Note: the PDK is modified. The flow below ran on ASAP7 with modified .lib files, in which the cells' delays, pin capacitances and power were randomly rescaled. The results are therefore not those of the original ASAP7. The other PDK files (.lef, .gds, wire RC) are unchanged.

## src/rtl/draw_rect.sv

```systemverilog
// Rectangle plotter: streams one pixel slot per clock for a W x H rectangle, column-major, fill or outline.
// First slot in the cycle after start is accepted; done pulses one cycle after the last slot; start is only heard in IDLE.
module draw_rect #(
    parameter int X_W  = 8,
    parameter int Y_W  = 7,
    parameter int SZ_W = 7,
    parameter int C_W  = 3
) (
    input  logic            clk,
    input  logic            resetn,
    input  logic            start,
    input  logic [X_W-1:0]  x_in,
    input  logic [Y_W-1:0]  y_in,
    input  logic [SZ_W-1:0] w_in,
    input  logic [SZ_W-1:0] h_in,
    input  logic [C_W-1:0]  colour_in,
    input  logic            outline,
    output logic            busy,
    output logic            done,
    output logic            writeEn,
    output logic [X_W-1:0]  x_out,
    output logic [Y_W-1:0]  y_out,
    output logic [C_W-1:0]  colour_out
);

    typedef enum logic [1:0] {S_IDLE, S_DRAW, S_DONE} state_t;

    state_t          state_q, state_d;
    logic [X_W-1:0]  x0_q, x0_d;
    logic [Y_W-1:0]  y0_q, y0_d;
    logic [SZ_W-1:0] w_q, w_d;
    logic [SZ_W-1:0] h_q, h_d;
    logic [C_W-1:0]  col_q, col_d;
    logic            outl_q, outl_d;
    logic [SZ_W-1:0] cx_q, cx_d;
    logic [SZ_W-1:0] cy_q, cy_d;

    logic last_col;
    logic last_row;

    assign last_col = (cx_q == (w_q - SZ_W'(1)));
    assign last_row = (cy_q == (h_q - SZ_W'(1)));

    always_ff @(posedge clk or negedge resetn) begin
        if (!resetn) begin
            state_q <= S_IDLE;
            x0_q    <= '0;
            y0_q    <= '0;
            w_q     <= '0;
            h_q     <= '0;
            col_q   <= '0;
            outl_q  <= 1'b0;
            cx_q    <= '0;
            cy_q    <= '0;
        end else begin
            state_q <= state_d;
            x0_q    <= x0_d;
            y0_q    <= y0_d;
            w_q     <= w_d;
            h_q     <= h_d;
            col_q   <= col_d;
            outl_q  <= outl_d;
            cx_q    <= cx_d;
            cy_q    <= cy_d;
        end
    end

    always_comb begin
        state_d = state_q;
        x0_d    = x0_q;
        y0_d    = y0_q;
        w_d     = w_q;
        h_d     = h_q;
        col_d   = col_q;
        outl_d  = outl_q;
        cx_d    = cx_q;
        cy_d    = cy_q;
        case (state_q)
            S_IDLE: begin
                if (start) begin
                    // Zero-area requests skip straight to the done pulse without touching the latches.
                    if ((w_in != '0) && (h_in != '0)) begin
                        state_d = S_DRAW;
                        x0_d    = x_in;
                        y0_d    = y_in;
                        w_d     = w_in;
                        h_d     = h_in;
                        col_d   = colour_in;
                        outl_d  = outline;
                        cx_d    = '0;
                        cy_d    = '0;
                    end else begin
                        state_d = S_DONE;
                    end
                end
            end
            S_DRAW: begin
                if (last_row) begin
                    cy_d = '0;
                    cx_d = cx_q + SZ_W'(1);
                    if (last_col) begin
                        state_d = S_DONE;
                    end
                end else begin
                    cy_d = cy_q + SZ_W'(1);
                end
            end
            S_DONE:  state_d = S_IDLE;
            default: state_d = S_IDLE;
        endcase
    end

    assign busy       = (state_q == S_DRAW);
    assign done       = (state_q == S_DONE);
    assign writeEn    = busy && (!outl_q || (cx_q == '0) || last_col || (cy_q == '0) || last_row);
    // Coordinates wrap naturally by truncating the sum to the output width.
    assign x_out      = x0_q + X_W'(cx_q);
    assign y_out      = y0_q + Y_W'(cy_q);
    assign colour_out = col_q;

endmodule

```

## config.mk

```make
export PLATFORM = asap7
export DESIGN_NAME = draw_rect
export DESIGN_NICKNAME = d
export VERILOG_FILES = /design/src/rtl/draw_rect.sv
export SDC_FILE = /design/constraint.sdc
export NUM_CORES = 1
export LEC_CHECK = 0
export ABC_AREA = 0
export BC_NLDM_LIB_FILES = /design/modified/asap7sc7p5t_AO_RVT_FF_nldm_211120.lib /design/modified/asap7sc7p5t_INVBUF_RVT_FF_nldm_220122.lib /design/modified/asap7sc7p5t_OA_RVT_FF_nldm_211120.lib /design/modified/asap7sc7p5t_SIMPLE_RVT_FF_nldm_211120.lib /design/modified/asap7sc7p5t_SEQ_RVT_FF_nldm_220123.lib
export BUFFER_PORTS_ARGS = -buffer_cell BUFx2_ASAP7_75t_R
export CORE_ASPECT_RATIO = 1.2
export CORE_MARGIN = 1
export CORE_UTILIZATION = 57
export CORNER = BC
export DETAILED_ROUTE_END_ITERATION = 12
export PLACE_DENSITY_LB_ADDON = 0.15
export SKIP_CTS_REPAIR_TIMING = 1
export SLEW_MARGIN = 10
export SYNTH_ARGS = -nofsm -noshare
export SYNTH_HDL_FRONTEND = slang
export SYNTH_SLANG_ARGS = --single-unit
```

## constraint.sdc

```tcl
# times in ps, capacitances in fF
create_clock -name clk -period 660 [get_ports clk]
set_input_delay 66 -clock clk [delete_from_list [all_inputs] [get_ports clk]]
set_output_delay 66 -clock clk [all_outputs]
set_load 5 [all_outputs]
```

## asap7_excerpts/config.mk

```make
# From asap7/config.mk (excerpt)
# The design's config.mk overrides what is set with ?=.
export DONT_USE_CELLS          = *x1p*_ASAP7* *xp*_ASAP7*
export DONT_USE_CELLS          += SDF* ICG*
export IO_PLACER_H             ?= M4
export IO_PLACER_V             ?= M5
export MIN_ROUTING_LAYER       ?= M2
export MIN_CLK_ROUTING_LAYER   ?= M4
export MAX_ROUTING_LAYER       ?= M7
```

## asap7_excerpts/tech.lef

```lef
# From asap7/lef/asap7_tech_1x_201209.lef (excerpt)
LAYER M1
  TYPE ROUTING ;
  DIRECTION VERTICAL ;
  PITCH 0.036 ;
  WIDTH 0.018 ;
END M1
LAYER M2
  TYPE ROUTING ;
  DIRECTION HORIZONTAL ;
  WIDTH 0.018 ;
  PITCH 0.045 0.036 ;
END M2
LAYER M3
  TYPE ROUTING ;
  DIRECTION VERTICAL ;
  PITCH 0.036 ;
  WIDTH 0.018 ;
END M3
LAYER M4
  TYPE ROUTING ;
  DIRECTION HORIZONTAL ;
  PITCH 0.048 ;
  WIDTH 0.024 ;
END M4
LAYER M5
  TYPE ROUTING ;
  DIRECTION VERTICAL ;
  PITCH 0.048 ;
  WIDTH 0.024 ;
END M5
LAYER M6
  TYPE ROUTING ;
  DIRECTION HORIZONTAL ;
  PITCH 0.064 ;
  WIDTH 0.032 ;
END M6
LAYER M7
  TYPE ROUTING ;
  DIRECTION VERTICAL ;
  PITCH 0.064 ;
  WIDTH 0.032 ;
  TYPE ROUTING ;
  DIRECTION VERTICAL ;
END M7
# From asap7/lef/asap7sc7p5t_28_R_1x_220121a.lef (excerpt)
SITE asap7sc7p5t
  CLASS CORE ;
  SIZE 0.054 BY 0.270 ;
END asap7sc7p5t
```

## asap7_excerpts/setRC.tcl

```tcl
# From asap7/setRC.tcl (excerpt)
# Resistance in kohm and capacitance in fF, per um of wire. Final timing uses extracted values instead.
set_layer_rc -layer M2 -resistance 4.62311E-02 -capacitance 1.84542E-01
set_layer_rc -layer M3 -resistance 3.63251E-02 -capacitance 1.53955E-01
set_layer_rc -layer M4 -resistance 2.03083E-02 -capacitance 1.89434E-01
set_layer_rc -layer M5 -resistance 1.93005E-02 -capacitance 1.71593E-01
set_layer_rc -layer M6 -resistance 1.18619E-02 -capacitance 1.76146E-01
set_layer_rc -layer M7 -resistance 1.25311E-02 -capacitance 1.47030E-01
set_wire_rc -signal -resistance 3.23151E-02 -capacitance 1.73323E-01
set_wire_rc -clock -resistance 5.13971E-02 -capacitance 1.44549E-01
```

## asap7_excerpts/modified/cells.lib

```liberty
/* Modified .lib (not the original ASAP7 values) */
/* An excerpt, not the whole library; the values are the modified ones that the flow read. Cells:
   for some kinds of gate, the type with the most instances after synthesis of run 1. Some cells of
   the worst setup path after layout of run 1 are included. Delay tables are given for some arcs of
   that path, cut to the rows and columns near its slews and loads. Where several tables fit an
   arc's edges, the slowest sets its delay; tables that set no delay on this path are left out. The
   other tables are samples, cut to their first index points. Units and nominal conditions, the same
   in each file, are given once. Other cells, attributes and tables are omitted. */
/* /design/modified/asap7sc7p5t_AO_RVT_FF_nldm_211120.lib (modified) */
library (asap7sc7p5t_AO_RVT_FF_nldm_211120) {
  delay_model : table_lookup;
  capacitive_load_unit (1,ff);
  leakage_power_unit : "1pW";
  time_unit : "1ps";
  voltage_unit : "1V";
  nom_voltage : 0.77;
  lu_table_template (delay_template_7x7_x1) {
    variable_1 : input_net_transition;
    variable_2 : total_output_net_capacitance;
  }
  power_lut_template (power_template_7x7_x1) {
    variable_1 : input_transition_time;
    variable_2 : total_output_net_capacitance;
  }
  cell (AO21x1_ASAP7_75t_R) {
    area : 0.08748;
    leakage_power () {
      value : 113.181;
    }
    pin (Y) {
      direction : output;
      function : "(A1 * A2) + (B)";
      max_capacitance : 46.08;
      timing () {
        related_pin : "A1";
        timing_sense : positive_unate;
        timing_type : combinational;
        cell_rise (delay_template_7x7_x1) {
          index_1 ("5, 10, 20");
          index_2 ("0.72, 1.44, 2.88");
          values ( \
            "19.1966, 22.7379, 29.0811", \
            "20.5635, 24.1106, 30.4453", \
            "22.8265, 26.4386, 32.8407" \
          );
        }
      }
      internal_power () {
        related_pin : "B";
        when : "(!A1 * !A2)";
        rise_power (power_template_7x7_x1) {
          index_1 ("5, 10, 20");
          index_2 ("0.72, 1.44, 2.88");
          values ( \
            "0.104633, 0.109555, 0.113824", \
            "0.0996089, 0.103659, 0.108078", \
            "0.0966672, 0.100339, 0.105005" \
          );
        }
      }
    }
    pin (A1) {
      direction : input;
      capacitance : 0.551807;
    }
    pin (A2) {
      direction : input;
      capacitance : 0.564414;
    }
    pin (B) {
      direction : input;
      capacitance : 0.564672;
    }
  }
}
/* /design/modified/asap7sc7p5t_INVBUF_RVT_FF_nldm_220122.lib (modified) */
library (asap7sc7p5t_INVBUF_RVT_FF_nldm_211120) {
  lu_table_template (delay_template_7x7_x1) {
    variable_1 : input_net_transition;
    variable_2 : total_output_net_capacitance;
  }
  cell (BUFx2_ASAP7_75t_R) {
    area : 0.0729;
    leakage_power () {
      value : 87.8484;
    }
    pin (Y) {
      direction : output;
      function : "A";
      max_capacitance : 92.16;
    }
    pin (A) {
      direction : input;
      capacitance : 0.605894;
    }
  }
  cell (BUFx3_ASAP7_75t_R) {
    area : 0.08748;
    pin (Y) {
      direction : output;
      function : "A";
      max_capacitance : 92.16;
      timing () {
        related_pin : "A";
        timing_sense : positive_unate;
        timing_type : combinational;
        cell_fall (delay_template_7x7_x1) {
          index_1 ("40, 80");
          index_2 ("2.88, 5.76, 11.52");
          values ( \
            "26.6725, 29.9329, 35.5761", \
            "34.2683, 37.7142, 43.4898" \
          );
        }
      }
    }
    pin (A) {
      direction : input;
      capacitance : 0.728189;
    }
  }
  cell (INVx1_ASAP7_75t_R) {
    area : 0.04374;
    leakage_power () {
      value : 36.8563;
    }
    pin (Y) {
      direction : output;
      function : "!A";
      max_capacitance : 46.08;
      timing () {
        related_pin : "A";
        timing_sense : negative_unate;
        timing_type : combinational;
        cell_rise (delay_template_7x7_x1) {
          index_1 ("10, 20, 40, 80, 160");
          index_2 ("0.72, 1.44, 2.88");
          values ( \
            "11.0438, 14.6499, 21.0223", \
            "14.5062, 19.2962, 26.8441", \
            "19.3429, 25.695, 35.806", \
            "25.9984, 34.7196, 48.1979", \
            "35.6927, 47.2699, 65.228" \
          );
        }
      }
    }
    pin (A) {
      direction : input;
      capacitance : 0.690553;
    }
  }
}
/* /design/modified/asap7sc7p5t_OA_RVT_FF_nldm_211120.lib (modified) */
library (asap7sc7p5t_OA_RVT_FF_nldm_211120) {
  lu_table_template (delay_template_7x7_x1) {
    variable_1 : input_net_transition;
    variable_2 : total_output_net_capacitance;
  }
  cell (OAI21x1_ASAP7_75t_R) {
    area : 0.11664;
    leakage_power () {
      value : 81.5014;
    }
    pin (Y) {
      direction : output;
      function : "(!A1 * !A2) + (!B)";
      max_capacitance : 46.08;
      timing () {
        related_pin : "A1";
        timing_sense : negative_unate;
        timing_type : combinational;
        cell_rise (delay_template_7x7_x1) {
          index_1 ("5, 10");
          index_2 ("0.72, 1.44");
          values ( \
            "9.45388, 11.8296", \
            "11.3206, 13.6591" \
          );
        }
      }
    }
    pin (A1) {
      direction : input;
      capacitance : 1.17725;
    }
    pin (A2) {
      direction : input;
      capacitance : 1.02497;
    }
    pin (B) {
      direction : input;
      capacitance : 1.30995;
    }
  }
}
/* /design/modified/asap7sc7p5t_SIMPLE_RVT_FF_nldm_211120.lib (modified) */
library (asap7sc7p5t_SIMPLE_RVT_FF_nldm_250407) {
  lu_table_template (delay_template_7x7) {
    variable_1 : input_net_transition;
    variable_2 : total_output_net_capacitance;
  }
  power_lut_template (power_template_7x7) {
    variable_1 : input_transition_time;
    variable_2 : total_output_net_capacitance;
  }
  cell (AND3x1_ASAP7_75t_R) {
    area : 0.08748;
    cell_leakage_power : 74.7995;
    leakage_power () {
      value : 74.7995;
    }
    pin (Y) {
      direction : output;
      function : "(A * B * C)";
      max_capacitance : 46.08;
      timing () {
        related_pin : "A";
        timing_sense : positive_unate;
        timing_type : combinational;
        cell_rise (delay_template_7x7) {
          index_1 ("5, 10, 20");
          index_2 ("0.72, 1.44");
          values ( \
            "22.1275, 25.7238", \
            "23.8915, 27.4678", \
            "27.3883, 30.9833" \
          );
        }
      }
    }
    pin (A) {
      direction : input;
      capacitance : 0.529191;
    }
    pin (B) {
      direction : input;
      capacitance : 0.496082;
    }
    pin (C) {
      direction : input;
      capacitance : 0.522788;
    }
  }
  cell (FAx1_ASAP7_75t_R) {
    area : 0.20412;
    cell_leakage_power : 158.519;
    leakage_power () {
      value : 158.519;
    }
    pin (CON) {
      direction : output;
      function : "(!A * !B) + (!A * !CI) + (!B * !CI)";
      max_capacitance : 46.08;
    }
    pin (SN) {
      direction : output;
      function : "(A * B * !CI) + (A * !B * CI) + (!A * B * CI) + (!A * !B * !CI)";
      max_capacitance : 46.08;
    }
    pin (A) {
      direction : input;
      capacitance : 2.16588;
    }
    pin (B) {
      direction : input;
      capacitance : 2.3765;
    }
    pin (CI) {
      direction : input;
      capacitance : 1.75037;
    }
  }
  cell (MAJx2_ASAP7_75t_R) {
    area : 0.13122;
    pin (Y) {
      direction : output;
      function : "(A * B) + (A * C) + (B * C)";
      max_capacitance : 92.16;
      timing () {
        related_pin : "C";
        timing_sense : positive_unate;
        timing_type : combinational;
        when : "(!A * B)";
        cell_fall (delay_template_7x7) {
          index_1 ("10, 20");
          index_2 ("1.44, 2.88");
          values ( \
            "40.4154, 45.3485", \
            "45.1537, 50.0763" \
          );
        }
      }
    }
    pin (A) {
      direction : input;
      capacitance : 0.699694;
    }
    pin (B) {
      direction : input;
      capacitance : 1.32574;
    }
    pin (C) {
      direction : input;
      capacitance : 1.14168;
    }
  }
  cell (NAND2x1_ASAP7_75t_R) {
    area : 0.08748;
    cell_leakage_power : 124.139;
    leakage_power () {
      value : 124.139;
    }
    pin (Y) {
      direction : output;
      function : "(!A) + (!B)";
      max_capacitance : 46.08;
      timing () {
        related_pin : "A";
        timing_sense : negative_unate;
        timing_type : combinational;
        cell_rise (delay_template_7x7) {
          index_1 ("5, 10");
          index_2 ("0.72, 1.44, 2.88");
          values ( \
            "15.8201, 19.9047, 27.8446", \
            "19.1637, 23.2727, 31.2667" \
          );
        }
      }
    }
    pin (A) {
      direction : input;
      capacitance : 0.981872;
    }
    pin (B) {
      direction : input;
      capacitance : 0.9833;
    }
  }
  cell (NOR2x1_ASAP7_75t_R) {
    area : 0.08748;
    cell_leakage_power : 44.4967;
    leakage_power () {
      value : 44.4967;
    }
    pin (Y) {
      direction : output;
      function : "(!A * !B)";
      max_capacitance : 46.08;
      timing () {
        related_pin : "A";
        timing_sense : negative_unate;
        timing_type : combinational;
        cell_rise (delay_template_7x7) {
          index_1 ("5, 10");
          index_2 ("0.72, 1.44");
          values ( \
            "11.2577, 14.392", \
            "13.2798, 16.5141" \
          );
        }
      }
      internal_power () {
        related_pin : "B";
        rise_power (power_template_7x7) {
          index_1 ("5, 10, 20");
          index_2 ("0.72, 1.44, 2.88");
          values ( \
            "0.507016, 0.518733, 0.528157", \
            "0.493989, 0.503706, 0.516511", \
            "0.491687, 0.496617, 0.504784" \
          );
        }
      }
    }
    pin (A) {
      direction : input;
      capacitance : 1.01318;
    }
    pin (B) {
      direction : input;
      capacitance : 1.0269;
    }
  }
  cell (OR3x1_ASAP7_75t_R) {
    area : 0.08748;
    cell_leakage_power : 104.842;
    leakage_power () {
      value : 104.842;
    }
    pin (Y) {
      direction : output;
      function : "(A) + (B) + (C)";
      max_capacitance : 46.08;
      timing () {
        related_pin : "A";
        timing_sense : positive_unate;
        timing_type : combinational;
        cell_rise (delay_template_7x7) {
          index_1 ("5, 10, 20");
          index_2 ("0.72, 1.44");
          values ( \
            "20.0709, 24.2529", \
            "22.8983, 27.0856", \
            "26.7603, 31.0079" \
          );
        }
      }
    }
    pin (A) {
      direction : input;
      capacitance : 0.464123;
    }
    pin (B) {
      direction : input;
      capacitance : 0.435363;
    }
    pin (C) {
      direction : input;
      capacitance : 0.45885;
    }
  }
  cell (TIEHIx1_ASAP7_75t_R) {
    area : 0.04374;
    cell_leakage_power : 1.01187;
    leakage_power () {
      value : 1.01187;
    }
    pin (H) {
      direction : output;
      function : "1";
    }
  }
  cell (XNOR2x2_ASAP7_75t_R) {
    area : 0.16038;
    cell_leakage_power : 284.032;
    leakage_power () {
      value : 284.032;
    }
    pin (Y) {
      direction : output;
      function : "(A * B) + (!A * !B)";
      max_capacitance : 92.16;
      timing () {
        related_pin : "B";
        timing_sense : non_unate;
        timing_type : combinational;
        cell_rise (delay_template_7x7) {
          index_1 ("80, 160");
          index_2 ("1.44, 2.88, 5.76");
          values ( \
            "52.1008, 55.6783, 62.0726", \
            "63.7979, 67.4065, 73.8242" \
          );
        }
      }
    }
    pin (A) {
      direction : input;
      capacitance : 0.757568;
    }
    pin (B) {
      direction : input;
      capacitance : 0.710038;
    }
  }
}
/* /design/modified/asap7sc7p5t_SEQ_RVT_FF_nldm_220123.lib (modified) */
library (asap7sc7p5t_SEQ_RVT_FF_nldm_220123) {
  lu_table_template (delay_template_7x7) {
    variable_1 : input_net_transition;
    variable_2 : total_output_net_capacitance;
  }
  power_lut_template (passive_power_template_7x1) {
    variable_1 : input_transition_time;
  }
  cell (DFFASRHQNx1_ASAP7_75t_R) {
    area : 0.37908;
    leakage_power () {
      value : 228.805;
    }
    pin (QN) {
      direction : output;
      function : "IQN";
      max_capacitance : 46.08;
      timing () {
        related_pin : "CLK";
        timing_sense : non_unate;
        timing_type : rising_edge;
        cell_fall (delay_template_7x7) {
          index_1 ("20, 40");
          index_2 ("0.72, 1.44, 2.88");
          values ( \
            "83.7564, 91.7865, 104.753", \
            "92.2641, 100.287, 113.235" \
          );
        }
      }
    }
    pin (CLK) {
      direction : input;
      capacitance : 0.52831;
      internal_power () {
        when : "(!D * !RESETN * !SETN * !QN)";
        rise_power (passive_power_template_7x1) {
          index_1 ("5, 10, 20");
          values ( \
            "0.324465, 0.31977, 0.315223" \
          );
        }
      }
    }
    pin (D) {
      direction : input;
      capacitance : 0.6546;
    }
    pin (RESETN) {
      direction : input;
      capacitance : 0.843054;
    }
    pin (SETN) {
      direction : input;
      capacitance : 1.22268;
    }
    ff (IQN,IQNN) {
      clear : "!SETN";
      clocked_on : "CLK";
      next_state : "!D";
      preset : "!RESETN";
    }
  }
}
```

Results with the modified .lib:
; The excerpt's cells in the synthesized netlist of run 1
[synth_cell_usage]
columns = cell_type, count, area_um2
row1 = DFFASRHQNx1, 49, 18.575
row2 = AO21x1, 46, 4.024
row3 = NOR2x1, 39, 3.412
row4 = INVx1, 26, 1.137
row5 = XNOR2x2, 21, 3.368
row6 = AND3x1, 14, 1.225
row7 = FAx1, 7, 1.429
row8 = OAI21x1, 7, 0.816
row9 = BUFx2, 7, 0.510
row10 = MAJx2, 6, 0.787
row11 = OR3x1, 5, 0.437
row12 = NAND2x1, 3, 0.262
row13 = BUFx3, 2, 0.175
row14 = TIEHIx1, 1, 0.044
row15 = other types (27), 69, 8.748
row16 = total, 302, 44.950

; Slew, load and delay along the final worst setup path of run 1
; Extracted parasitics: loads include the wires, and delays are computed at the effective capacitance, not at the whole load.
[layout_launch]
path_type = register to output
launch_clock_arrival_ps = 46.4
[layout_arcs]
columns = cell_type, pins, edge_in_out, input_wire_delay_ps, in_slew_ps, fanout, output_load_fF, cell_delay_ps
row1 = DFFASRHQNx1, CLK to QN, rise to fall, 0.0, 34.4, 2, 1.98, 102.6
row2 = INVx1, A to Y, fall to rise, 0.2, 46.1, 1, 2.42, 34.2
row3 = FAx1, B to CON, rise to fall, 0.1, 42.7, 1, 0.93, 43.0
row4 = BUFx3, A to Y, fall to fall, 0.1, 50.6, 2, 3.29, 29.0
row5 = MAJx2, C to Y, fall to fall, 0.4, 12.2, 1, 1.20, 40.6
row6 = MAJx2, C to Y, fall to fall, 0.1, 19.7, 1, 0.72, 42.5
row7 = INVx1, A to Y, fall to rise, 0.1, 17.7, 1, 1.84, 20.2
row8 = FAx1, CI to CON, rise to fall, 0.1, 26.0, 1, 1.79, 41.7
row9 = FAx1, CI to CON, fall to rise, 0.1, 67.7, 1, 0.86, 56.0
row10 = XNOR2x2, B to Y, rise to rise, 0.1, 82.0, 1, 0.92, 51.1
row11 = XNOR2x2, B to Y, rise to fall, 0.1, 14.3, 1, 0.77, 39.8
row12 = BUFx2, A to Y, fall to fall, 0.1, 13.2, 1, 5.12, 24.1
[layout_path_end]
arrival_time_ps = 573.1
required_time_ps = 594.0
path_slack_ps = 20.9

Results with the modified .lib:
==> out/metrics.cfg, run 1 <==
[status]
status = finished clean

[layout]
fin_area_um2 = 53.2
syn2layout_area_growth_pct = 18.3
antenna_cells = 0
n_fill_cell = 434
final_common_cell = BUFx2
final_nets = 449
final_cell_mix = BUFx2, DFFASRHQNx1, TIEHIx1
drive_gt1_share_pct = 33.4

[setup_path]
path_buf_inv = 4
path_max_fanout = 2
r2r-end = cx_q[6]
r2r_cells = 6
crit_path_frequent_cell = FAx1
timing.rr.start = cy_q[5]
r2r_slack_ps = 247
worstSetupStartpointType = flip-flop
path_cells = INVx1 > FAx1 > BUFx3 > MAJx2 > MAJx2 > INVx1 > FAx1 > FAx1 > XNOR2x2 > XNOR2x2 > BUFx2
cp_top_family = adder cells
cp-startpoint = y0_q[1]
crit_slowest_cell = DFFASRHQNx1
crit_required_ps = 594
cp.depth = 11
arrival_ps = 573
worstSetupEndpointType = primary output
crit_type = flip-flop to primary output
cp_slowest_stage_delay_ps = 103

[global_routing]
globalRouteTotalUtil_pct = 8.30
grt_max_degree = 50
grt_pass1_vias = 2996
gr-total-overflow = 0
grt_pass1_wl_um = 1280

[sta]
drv_slew = 0
rsz0062_at_grt = no
max_freq_ghz = 1.56
fin_tns_setup_ps = 0
slew_headroom_pct = 42.0
fin_crit_sh_pct = 96.8
hold_viol = 0
final.setup.worst_slack_ps = 20.9
clock_skew_ps = 4.94
tightest_slew_ps = 185
setup_viol = 0
finalCriticalPeriod_ps = 639

[floorplanning]
io_pins = 57
fp.dieArea_um2 = 119
core_area_um2 = 76.0
rows = 35
start_util_pct = 59.1
die_y_um = 11.7
die_w_um = 10.1

[placement]
dp_hpwl_um = 597
gp_congestion = 0.555
dpl-instance-area_um2 = 52.4
portBuffers = 56
place_ws_ps = 66.2

[clock_network]
ctsHtreeMaxLevel = 2
clkTransAtPathRegs_ps = 35
clock_sinks = 49
cts-root-buf = BUFx2
cts_buffer_depth = 2
numCtsBuffers = 5
cts_tree = done
clkLatencyLatePin_ps = 48

[logic_synthesis]
avgSynthCellArea_um2 = 0.149
post-synth-top-area-cell = DFFASRHQNx1
synth_comb_area_leader = simple AND/OR/NAND/NOR gates
synthAdderAreaFrac_pct = 4.93
synthFlopType = DFFASRHQNx1
ys_seq_area_share_pct = 41.3
async_flop_share_pct = 100
synth_top_area_share_pct = 41.3
netlist_top_cells_area = DFFASRHQNx1, AO21x1, NOR2x1
netlist_area_um2 = 45.0
synth-xor-area-share_pct = 10.8
ys_ff_latch = 49
synth_compound_area_share_pct = 17.2
yosysWarnings = 1
synth_simple_gate_area_share_pct = 20.7
synth_cell_type_count = 41
syn-instance-count = 302

[job]
drv_cap = 0

[route]
wl_per_cell_um = 1.64
dr_total_vias = 3014
drc = 0
first_pass_iters = 4
drtIter0Drc = 36
ant_nets = 0
drt_wl_total_um = 782
via_per_inst = 6.32

[worst_hold_path]
hold_path_class = input pin to async pin

[power_and_ir_drop]
power_leakage_nw = 35.5
p_per_area_mw_per_mm2 = 10000
ir_drop_v = 0.00219

through the flow:
step | util, % | instances | total power (W) | hold WS, ps
floorplan | - | 350 | 0.000426 | 31.3
global placement | 68.9 | 467 | 0.000481 | 80.6
detailed placement | 68.9 | 467 | 0.000486 | 80.5
CTS | 69.7 | 475 | 0.000533 | 13.9
global route | 69.9 | 477 | 0.000552 | 12.1
finish | 69.9 | 477 | 0.000532 | 13.6
flip-flops by register name (all words and copies together), names as in the netlist:
name	count
x0_q	8
cx_q	7
cy_q	7
h_q	7
w_q	7
y0_q	7
colour_out	3
state_q	2
outl_q	1
where the power goes:
part	internal, W	leakage, nW	total (W)	switching [W]
clock	0.0000135	0.351	0.0000480	0.0000345
combinational	0.000141	28.2	0.000301	0.000159
sequential	0.000137	6.97	0.000183	0.0000457
final cells by class:
class	instances	area [um^2]	area share [%]
sequential	49	18.6	34.9
inverter	27	1.22	2.30
clock buffer	8	0.583	1.10
tie	49	2.14	4.03
multi-input combinational	213	24.1	45.3
timing repair buffer	61	4.52	8.50
tap	70	2.04	3.84
layer usage:
metal | GRT usage [%] | vias up | wire length, um
M7 | 0 | - | 0
M6 | 0 | 0 | 0
M5 | 3.42 | 0 | 48
M4 | 1.89 | 49 | 56
M3 | 18.4 | 149 | 421
M2 | 16.6 | 1647 | 255
M1 | - | 1169 | -
kinds of logic (layout without fill, tap and decap cells):
group,count (synthesis),after routing
simple gates,96,96
compound gates,74,74
other cells,1,49
flops,49,49
buf+inv,39,96
fa+ha+maj,13,13
xor+xnor,30,30
how the worst max path moves through the flow:
| stage | end | slack [ps] |
|---|---|---|
| after global routing | y_out[6] | 1 |
| after floorplan | y_out[5] | 15 |
| final | y_out[6] | 21 |
| after detailed placement | y_out[6] | 66 |
| after CTS | y_out[6] | -2 |
| after global placement | y_out[6] | 75 |
Yosys cell counts (all sizes together) (8+ instances only):
| cell type | number |
|---|---|
| DFFASRHQN | 49 |
| NOR2 | 39 |
| OR3 | 9 |
| BUF | 12 |
| INV | 27 |
| AND4 | 10 |
| AO21 | 46 |
| XOR2 | 8 |
| XNOR2 | 22 |
| AND3 | 16 |
Note: power is estimated with default switching activity, not from simulation.
==> inputs of run 2 (changes only) <==
REMOVE_ABC_BUFFERS = 1   (was unset)
Results with the modified .lib:
==> run 2 against run 1 <==
Net effect: final area decreased by 0.11%; via count shrank 1.8%; power up 0.11%; fmax is 0.36% lower; worst hold slack lost 1.6 ps; sequential cell count unchanged; core utilization decreased by 0.077 points.
==> out/metrics.cfg, run 2 (synthesis results as in run 1) <==
[clock_network]
cts_tree = done
clkTransAtPathRegs_ps = 35
numCtsBuffers = 5
cts-root-buf = BUFx2
clkLatencyLatePin_ps = 48
clock_sinks = 49
cts_buffer_depth = 2
ctsHtreeMaxLevel = 2

[route]
route.m3.wl_um = 350
via_per_inst = 6.23
first_pass_iters = 4
dr_total_vias = 2960
route.m4.wl_um = 74
drc = 0
wl_m2_um = 288
ant_nets = 0
drt_wl_total_um = 736
drtIter0Drc = 69
wl_per_cell_um = 1.55

[floorplanning]
io_pins = 57
core_area_um2 = 76.0
die_y_um = 11.7
start_util_pct = 59.1
die_w_um = 10.1
rows = 35
fp.dieArea_um2 = 119

[sta]
hold_viol = 0
setup_viol = 0
max_freq_ghz = 1.56
tightest_slew_ps = 187
finalCriticalPeriod_ps = 641
timing.hold.ws_ps = 11.9
drv_slew = 0
slew_headroom_pct = 41.7
clock_skew_ps = 4.11
final.setup.worst_slack_ps = 18.6
fin_crit_sh_pct = 97.2

[power_and_ir_drop]
power_leakage_nw = 35.5
seq_power_share_pct = 34.4
p_comb_share_pct = 56.1
p_int_w = 0.000294
power.switching_w = 0.000238
swShare_pct = 44.8
p_per_area_mw_per_mm2 = 10000
ir_drop_v = 0.00195
pwr-share-clk_pct = 9.5

[layout]
final_nets = 448
stdcell_count = 475
final_core_util_pct = 69.9
syn2layout_area_growth_pct = 18.2
top_register = x0_q
final_common_cell = BUFx2
drive_gt1_share_pct = 33.1
antenna_cells = 0
final_cell_mix = BUFx2, DFFASRHQNx1, TIEHIx1
largest_register_ffs = 8
fin_area_um2 = 53.1

[setup_path]
crit_type = flip-flop to primary output
path_cells = NOR2x1 > FAx1 > BUFx3 > MAJx2 > MAJx2 > INVx1 > FAx1 > FAx1 > XNOR2x2 > XNOR2x2 > BUFx2
arrival_ps = 575
crit_required_ps = 594
crit_path_frequent_cell = FAx1
cp_slowest_stage_delay_ps = 111
path_max_fanout = 3
crit_slowest_cell = DFFASRHQNx1
worstSetupEndpointType = primary output
worstSetupStartpointType = flip-flop

[global_routing]
grt_max_degree = 50
globalRouteTotalUtil_pct = 7.95
grt_pass1_wl_um = 1240
gr-total-overflow = 0
grt_pass1_vias = 2854

[placement]
place_ws_ps = 58.2
gp_congestion = 0.541
dp_cells = 467
portBuffers = 56
dpl-instance-area_um2 = 52.4
dp_hpwl_um = 566

[status]
status = finished clean

[worst_hold_path]
hold_path_class = input pin to async pin

[job]
drv_cap = 0

## run 2: power by group through the flow
stage          clock [W]  sequential, W  combinational (W)
4_1_cts        0.0000513       0.000183           0.000299
5_1_grt        0.0000545       0.000185           0.000313
3_3_place_gp           0       0.000185           0.000295
2_1_floorplan          0       0.000182           0.000241
3_5_place_dp           0       0.000186           0.000298
6_report       0.0000507       0.000183           0.000299
## run 2: critical path: cells and delay by family (launching register included)
kind / cells / cell delay (ps)
simple gates: 1 / 29
xor+xnor: 2 / 90
fa+ha+maj: 5 / 221
buf+inv: 3 / 75
flops: 1 / 111
## run 2: cell type report
class	instances	area, um^2
tie	49	2.14
multi-input combinational	213	24.1
timing repair buffer	60	4.43
sequential	49	18.6
tap	70	2.04
clock buffer	7	0.612
fill	431	22.9
inverter	27	1.22
## run 2: worst paths after layout
path,start,end,slack (ps),cells after the start
max in group asynchronous,resetn,cx_q[1],598,1
worst min-delay path,resetn,y0_q[6],12,1
worst min register to register,y0_q[1],y0_q[1],104,2
worst max-delay path,y0_q[0],y_out[6],19,11
worst max register to register,cy_q[4],cx_q[3],250,6
min in group clk,y_in[4],y0_q[4],17,2
## run 2: routing by layer
layer | global-route usage [%] | vias to the layer above | share of wire, %
M7 | 0 | - | 0
M4 | 3.01 | 25 | 10
M1 | - | 1164 | -
M3 | 15.3 | 132 | 48
M5 | 2.17 | 0 | 3.3
M6 | 0 | 0 | 0
M2 | 18.7 | 1639 | 39
## run 2: stage by stage
step	power [W]	TNS (ps)
floorplan	0.000423	0
CTS	0.000533	-10.0
global placement	0.000480	0
global route	0.000553	-2.17
detailed placement	0.000484	0
finish	0.000532	0
